===== src/rtl/serial_frame_rx.sv =====
// Serial frame receiver: start bit, DATA_W data bits MSB first, optional even
// parity, stop bit; the received word is held on a one-entry valid/ready output.
module serial_frame_rx #(
   parameter int unsigned DATA_W    = 8,
   parameter bit          PARITY_EN = 1'b1
) (
   input  logic              clk,
   input  logic              rst,
   input  logic              serial_in,
   input  logic              out_ready,
   output logic [DATA_W-1:0] data_out,
   output logic              data_valid,
   output logic              parity_err,
   output logic              frame_err,
   output logic              overrun,
   output logic              busy
);

   localparam int unsigned CNT_W = (DATA_W > 1) ? $clog2(DATA_W) : 1;
   localparam logic [CNT_W-1:0] LAST_BIT = CNT_W'(DATA_W - 1);

   typedef enum logic [1:0] {IDLE, DATA, PARITY, STOP} state_t;

   // state is left as a named register so assertions can bind to it directly
   state_t            state;
   logic [DATA_W-1:0] shift_q;
   logic [CNT_W-1:0]  bit_cnt;
   logic              par_err_q;

   // Handshake: a word transfers on any edge where data_valid & out_ready;
   // data_out/parity_err hold while data_valid=1 and out_ready=0, and a new
   // word may load on the same edge the held one is consumed.
   always_ff @(posedge clk or negedge rst) begin
      if (!rst) begin
         state      <= IDLE;
         shift_q    <= '0;
         bit_cnt    <= '0;
         par_err_q  <= 1'b0;
         data_out   <= '0;
         data_valid <= 1'b0;
         parity_err <= 1'b0;
         frame_err  <= 1'b0;
         overrun    <= 1'b0;
         busy       <= 1'b0;
      end else begin
         frame_err <= 1'b0;
         overrun   <= 1'b0;
         if (data_valid && out_ready) begin
            data_valid <= 1'b0;
         end

         case (state)
            IDLE: begin
               if (!serial_in) begin
                  state   <= DATA;
                  bit_cnt <= '0;
                  busy    <= 1'b1;
               end
            end
            DATA: begin
               shift_q <= {shift_q[DATA_W-2:0], serial_in};
               if (bit_cnt == LAST_BIT) begin
                  bit_cnt <= '0;
                  state   <= PARITY_EN ? PARITY : STOP;
               end else begin
                  bit_cnt <= bit_cnt + 1'b1;
               end
            end
            PARITY: begin
               par_err_q <= ^{shift_q, serial_in};
               state     <= STOP;
            end
            STOP: begin
               // a low stop bit is reported, never reused as the next start bit
               state <= IDLE;
               busy  <= 1'b0;
               if (serial_in) begin
                  if (!data_valid || out_ready) begin
                     data_out   <= shift_q;
                     parity_err <= par_err_q;
                     data_valid <= 1'b1;
                  end else begin
                     overrun <= 1'b1;
                  end
               end else begin
                  frame_err <= 1'b1;
               end
            end
            default: state <= IDLE;
         endcase
      end
   end

endmodule


===== config.mk =====
export PLATFORM = ihp-sg13g2
export DESIGN_NAME = serial_frame_rx
export DESIGN_NICKNAME = d
export VERILOG_FILES = /design/src/rtl/serial_frame_rx.sv
export SDC_FILE = /design/constraint.sdc
export NUM_CORES = 1
export LEC_CHECK = 0
export BUFFER_PORTS_ARGS = -buffer_cell sg13g2_buf_4
export CAP_MARGIN = 20
export CORE_AREA = 20 20 94 97
export DETAILED_ROUTE_END_ITERATION = 8
export DIE_AREA = 0 0 114 117
export GPL_ROUTABILITY_DRIVEN = 1
export PLACE_DENSITY = 0.73
export SLEW_MARGIN = 5
export SYNTH_ARGS = -nofsm -noshare
export SYNTH_HDL_FRONTEND = slang
export SYNTH_SLANG_ARGS = --single-unit

===== constraint.sdc =====
create_clock -name clk -period 0.8 [get_ports clk]
set_input_delay 0.16 -clock clk [delete_from_list [all_inputs] [get_ports clk]]
set_output_delay 0.16 -clock clk [all_outputs]
set_load 0.02 [all_outputs]

==> Implementation_results.wiki, run 1 <==
{| class="wikitable"
! Metric !! Value
|-
| Global-route wire length before repair || about 4800 µm
|-
| Run status || finished with violations
|-
| Relative slew slack || 0.938
|-
| Buffer depth of the longest clock path || 2
|-
| Sequential share of the synthesized area || 0.633
|-
| Starting density of the core || 0.396
|-
| Post-layout total power || 5110 µW
|-
| Unrepaired setup endpoints after global routing || yes
|-
| Element type at the critical path end || register
|-
| Final critical-path required period || between 800 and 900 ps
|-
| Area share of the largest cell type after synthesis || 0.633
|-
| Pin count of the biggest net entering global routing || 9
|-
| Cell Area, Synth || ~0.0021 mm²
|-
| Post-route clock skew || 4.66 ps
|-
| Post-synthesis net count || just over 90
|-
| Die area || between 0.01 and 0.015 mm²
|-
| Most area-consuming cells after synthesis || sg13g2_dfrbpq_1 (63%), sg13g2_mux2_1 (11%), sg13g2_xnor2_1 (5.6%)
|-
| Power per cell area || a little under 2000 mW/mm²
|-
| Share of layout cells above drive strength 1 || 0.302
|-
| Max capacitance violation total || 0
|-
| Count of unresolved DRC violations after routing || 0
|-
| CTS tree || built
|-
| Final weighted congestion in routability-driven placement || ~0.48
|-
| Endpoint required time on the critical path || between 800 and 900 ps
|-
| Count of H-tree levels built during CTS || 2
|-
| Least-Margin Pin Slew || 155 ps
|-
| Final setup violation count || 1
|-
| Y dimension of the die || between 100 and 150 µm
|-
| Global route total overflow || 0
|-
| Later-pin clock latency in the skew report || 190 ps
|-
| Ratio of routed vias to standard cells || between 5 and 6
|-
| Failing checks || negative setup slack
|-
| Via count of the first global-routing pass || ~800
|-
| Count of distinct cell types in the synthesized netlist || 19
|-
| Count of TritonRoute iterations in the first routing pass || 2
|-
| Post-CTS clock slew at the launch and capture registers of the worst setup and hold paths || ~50 ps
|-
| Worst hold path class || in -> async
|-
| Tap cells || 0
|-
| Hold Fails Final Rpt || 0
|-
| Number of buffers added by the clock tree synthesis step || 5
|-
| Total clock sinks || 27
|-
| Leakage power figure || roughly 0.19 µW
|-
| Synthesized flop and latch total || 27
|-
| Largest vdd supply drop || approximately 7.4 mV
|-
| Antenna viol nets, final || 0
|-
| Yosys warning count || 1
|-
| Critical path data arrival time || about 890 ps
|-
| Cell count after synthesis || 89
|-
| Hold buffer count at cts || 0
|-
| Number of placement rows || 19
|-
| Average cell area after synthesis || 23.5 µm²
|-
| Die X || ~110 µm
|-
| Type of origin of the critical path || register
|-
| All-Layer GR Usage || 0.0340
|-
| Number of slew-limit violations in the final report || 0
|-
| Number of nets in the finished design || ~130
|-
| Final wirelength || 2990 µm
|-
| Fin worst setup slack || -32.6 ps
|-
| Type of the worst setup path || reg -> reg
|-
| Number of antenna violations at the first check in global routing || 0
|-
| Number of vias in the routed layout || 714
|-
| Most instantiated library cell after synthesis || sg13g2_dfrbpq_1
|-
| Detail Placement HPWL || roughly 2300 µm
|-
| Max-fanout violation count || 0
|-
| Clock tree root driver cell || sg13g2_buf_4
|-
| Total core area || ~0.0053 mm²
|-
| Share of the clock period used by the worst path after layout || 1.04
|-
| Top-level I/O count || 17
|-
| Most used DFF post-synth || sg13g2_dfrbpq_1
|-
| Number of design-rule violations left by the first detailed-router iteration || 18
|-
| Critical Path Fanout Max || 2
|-
| Cell types with the highest counts after synthesis || sg13g2_dfrbpq_1 (27), sg13g2_mux2_1 (13), sg13g2_nand2_1 (8), sg13g2_xnor2_1 (8), sg13g2_o21ai_1 (7)
|-
| Hold WS || 177 ps
|-
| Antenna diode count || 0
|-
| Average wire length per cell after detail routing || 23.2 µm
|-
| Cell type contributing the most total cell area after synthesis || sg13g2_dfrbpq_1
|-
| Layout overhead on the synthesized area || 23.0%
|-
| Maximum operating frequency || between 1000 and 1500 MHz
|-
| IO buf count || 16
|}
path summary, 6_finish.rpt:
check / start / to / slack (ps) / depth (start not counted)
max: shift_q[5] / par_err_q / -30 / 5
min in group clk: serial_in / frame_err / 230 / 3
min reg2reg: par_err_q / par_err_q / 290 / 2
max in group asynchronous: rst / parity_err / 430 / 2
min: rst / bit_cnt[2] / 180 / 1
max reg2reg: shift_q[5] / par_err_q / -30 / 5
registers in the layout (all words and copies together) (netlist names):
name,count
data_valid,1
parity_err,1
state,2
busy,1
bit_cnt,3
shift_q,8
frame_err,1
overrun,1
data_out,8
par_err_q,1
final cells by class:
type,count,area (µm²)
repair buffers,37,448
clock inverters,1,5.44
multi-input cells,54,686
flip-flops and latches,27,1330
inverters,5,29.0
fillers,303,2700
clock buffers,5,72.6
worst max-delay path: stages (launching register included):
cell and delay [ps]:
sg13g2_dfrbpq_1 190, sg13g2_xnor2_1 100, sg13g2_xnor2_1 110, sg13g2_xnor2_1 110
sg13g2_xnor2_1 110, sg13g2_o21ai_1 90
power by group:
group	total, µW	switching (µW)	internal, µW
sequential	2880	243	2630
clock	497	262	235
combinational	1740	721	1020
total	5110	1230	3880
metal layers:
layer	GRT usage	up-vias	wire length, µm
Metal1	-	406	-
Metal2	0.0869	300	1650
Metal3	0.0527	8	1300
Metal4	0	0	39
Metal5	0	-	0
per-stage QoR:
| step | cell area (µm²) | setup WS, ps | TNS [ps] | instances | utilization |
|---|---|---|---|---|---|
| 2_1_floorplan | 2090 | -34.1 | -132 | 89 | - |
| 3_3_place_gp | 2440 | -46.9 | -267 | 120 | 0.462 |
| 3_5_place_dp | 2440 | -52.4 | -317 | 120 | 0.462 |
| 4_1_cts | 2530 | -47.4 | -47.4 | 128 | 0.481 |
| 5_1_grt | 2570 | -87.4 | -163 | 129 | 0.487 |
| 6_report | 2570 | -32.6 | -32.6 | 129 | 0.487 |
kinds of logic (layout without fill, tap and decap cells):
kind of cell	Yosys count	after routing	share of synthesized area
buffers and inverters	8	48	0.0408
muxes	16	16	0.142
xor gates and xnor gates	8	8	0.0556
and+or+nand+nor	18	18	0.0729
DFF	27	27	0.633
AOI/OAI and AO/OA	12	12	0.0564
cells in the final DEF, fill, tap and decap left out:
cell / n
sg13g2_nand2b_1: 2
sg13g2_dfrbpq_1: 23
sg13g2_and3_1: 1
sg13g2_nand2_2: 1
sg13g2_nor2_1: 2
sg13g2_nor2b_2: 1
sg13g2_a21o_1: 1
sg13g2_a21oi_1: 1
sg13g2_nand2_1: 7
sg13g2_buf_1: 13
sg13g2_buf_2: 4
sg13g2_xnor2_1: 8
sg13g2_o21ai_1: 7
sg13g2_mux2_1: 13
sg13g2_mux2_2: 3
sg13g2_inv_1: 5
sg13g2_inv_2: 1
sg13g2_dfrbpq_2: 4
sg13g2_buf_4: 22
sg13g2_nand3_1: 3
sg13g2_a22oi_1: 3
sg13g2_buf_8: 3
sg13g2_nor3_1: 1
timing repair:
item	in CTS	in global routing
pin swaps	1	3
endpoints found under the setup margin	9	20
setup buffers	2	1
gates resized for setup	2	7
(Power assumes the default switching activity.)
==> run 2: changes to the inputs <==
--- a/config.mk
+++ b/config.mk
@@ -7,11 +7,11 @@
 export LEC_CHECK = 0
 export BUFFER_PORTS_ARGS = -buffer_cell sg13g2_buf_4
 export CAP_MARGIN = 20
-export CORE_AREA = 20 20 94 97
+export CORE_AREA = 20 20 86 89
 export DETAILED_ROUTE_END_ITERATION = 8
-export DIE_AREA = 0 0 114 117
+export DIE_AREA = 0 0 106 109
 export GPL_ROUTABILITY_DRIVEN = 1
-export PLACE_DENSITY = 0.73
+export PLACE_DENSITY = 0.87
 export SLEW_MARGIN = 5
 export SYNTH_ARGS = -nofsm -noshare
 export SYNTH_HDL_FRONTEND = slang
==> run 2 against run 1 <==
Against the previous run:
- clock skew rose by 6.9 ps
- clock power fell by 20%
- total power fell by 0.36%
- via count rose by 9.5%
- the run still ends with negative setup slack unresolved
- first-iteration DRC count rose by 94%
- sequential share of layout area fell by 0.075 points
==> Implementation_results.wiki, run 2 (synthesis gave the netlist of run 1 again) <==
{| class="wikitable"
! Metric !! Value
|-
| Run status || finished with violations
|-
| Failing checks || negative setup slack
|-
| Tap cells || 0
|-
| Number of antenna violations at the first check in global routing || 0
|-
| Global-route wire length before repair || about 5200 µm
|-
| Count of unresolved DRC violations after routing || 0
|-
| Share of layout cells above drive strength 1 || 0.295
|-
| Top-level I/O count || 17
|-
| Worst hold path class || in -> async
|-
| Layout overhead on the synthesized area || 23.4%
|-
| Endpoint required time on the critical path || 880 ps
|-
| Type of origin of the critical path || register
|-
| Hold buffer count at cts || 0
|-
| Detail Placement HPWL || between 2000 and 2500 µm
|-
| Die area || around 0.012 mm²
|-
| Most common cell after layout, fill and taps aside || sg13g2_dfrbpq_1
|-
| Via count of the first global-routing pass || about 800
|-
| Pin count of the biggest net entering global routing || 9
|-
| Final critical-path required period || 917 ps
|-
| Total core area || between 0.004 and 0.005 mm²
|-
| Maximum operating frequency || 1090 MHz
|-
| Leakage power figure || 0.123 µW
|-
| Antenna diode count || 0
|-
| Largest stage delay on the critical path || 210 ps
|-
| Starting density of the core || 0.495
|-
| CTS tree || built
|-
| Final setup violation count || 10
|-
| Crit-path cells || xnor2_1 -> xnor2_1 -> xnor2_1 -> xnor2_1 -> o21ai_1
|-
| Final weighted congestion in routability-driven placement || around 0.47
|-
| Slack of the worst reg-to-reg path || -120 ps
|-
| Most frequent cells in the layout || sg13g2_dfrbpq_1 (22), sg13g2_buf_1 (17), sg13g2_buf_4 (16)
|-
| Hold Fails Final Rpt || 0
|-
| IO buf count || 16
|-
| Hold WS || ~150 ps
|-
| Count of H-tree levels built during CTS || 2
|-
| All-Layer GR Usage || 0.0417
|-
| Type of the worst setup path || reg -> reg
|-
| Global route total overflow || 0
|-
| Share of the clock period used by the worst path after layout || 1.15
|-
| Post-layout total power || 5090 µW
|-
| Number of placement rows || 17
|-
| Critical Path Fanout Max || 2
|-
| Unrepaired setup endpoints after global routing || yes
|-
| Later-pin clock latency in the skew report || around 210 ps
|-
| Ratio of routed vias to standard cells || 5.92
|-
| Fin worst setup slack || -117 ps
|-
| Least-Margin Pin Slew || between 150 and 200 ps
|-
| Buffer depth of the longest clock path || 2
|-
| Critical path data arrival time || 1000 ps
|-
| Die X || roughly 110 µm
|-
| Post-CTS clock slew at the launch and capture registers of the worst setup and hold paths || approximately 80 ps
|-
| Reg-to-Reg End || par_err_q
|-
| Power per cell area || a little under 2000 mW/mm²
|-
| Final wirelength || 3160 µm
|-
| Number of nets in the finished design || 137
|-
| Y dimension of the die || approximately 110 µm
|-
| Relative slew slack || 0.930
|-
| Number of vias in the routed layout || 782
|-
| CP max-delay cell || sg13g2_dfrbpq_2
|-
| Worst R2R Path Depth || 5
|-
| Largest vdd supply drop || 7.10 mV
|-
| Max capacitance violation total || 0
|-
| Number of design-rule violations left by the first detailed-router iteration || 35
|-
| Element type at the critical path end || register
|-
| Number of buffers added by the clock tree synthesis step || 5
|-
| Average wire length per cell after detail routing || 24.0 µm
|-
| Max-fanout violation count || 0
|-
| Worst path most repeated cell || sg13g2_xnor2_1
|-
| Antenna viol nets, final || 0
|-
| Clock tree root driver cell || sg13g2_buf_2
|-
| Number of slew-limit violations in the final report || 0
|-
| RR Startpoint || shift_q[2]
|-
| Final standard cell count with taps included and fillers excluded || ~130
|-
| Cell count after placement || between 100 and 150
|-
| Post-route clock skew || 11.5 ps
|-
| Top Registers || data_out: 8 flops, shift_q: 8 flops, bit_cnt: 3 flops
|-
| Count of TritonRoute iterations in the first routing pass || 4
|-
| Total clock sinks || 27
|}
## run 2: changes by cell type in the layout (fill, tap and decap cells not counted), sizes merged
| cell | change |
|---|---|
| buf | +3 |
## run 2: critical path, delay by kind of cell, from the launching register on
family,cells,cell delay (ps)
xor gates and xnor gates,4,490
AOI/OAI and AO/OA,1,90
DFF,1,210
## run 2: worst max path at each step
stage	start	to	slack [ps]	cells after the start
CTS	shift_q[2]	par_err_q	-90	5
finish	shift_q[2]	par_err_q	-120	5
global route	shift_q[4]	par_err_q	-190	5
floorplan	state[0]	data_out[6]	-30	5
detailed placement	shift_q[5]	par_err_q	-70	5
global placement	serial_in	data_out[6]	-50	5
## run 2: cell type report
type | instances | area [µm²]
fill | 211 | 1650
sequential | 27 | 1330
multi-input combinational | 54 | 686
timing repair buffer | 40 | 477
clock buffer | 5 | 45.4
inverter | 5 | 32.7
clock inverter | 1 | 5.44
## run 2: metal layers
layer   up-vias  share of wire  wire, µm  global-route usage
Metal3        9           0.40      1280              0.0643
Metal2      363           0.59      1870               0.107
Metal4        0         0.0063        20                   0
Metal1      410              -         -                   -
Metal5        -              0         0                   0
## run 2: timing repair
action	CTS	global route
resized for setup	4	6
pin swaps	4	4
setup buffers	1	1
endpoints found under the setup margin	16	14
## run 2: where the power goes
group	internal, µW	switching (µW)
registers	2620	229
clock network	130	268
logic	1040	808
## run 2: per-stage QoR
stage	util	cell area, µm²	TNS (ps)	setup slack, ps
after floorplan	-	2090	-132	-34.1
after global placement	0.584	2470	-339	-54.1
after detailed placement	0.584	2470	-428	-69.3
after CTS	0.602	2550	-195	-91.3
after global routing	0.610	2580	-749	-191
final	0.610	2580	-208	-117
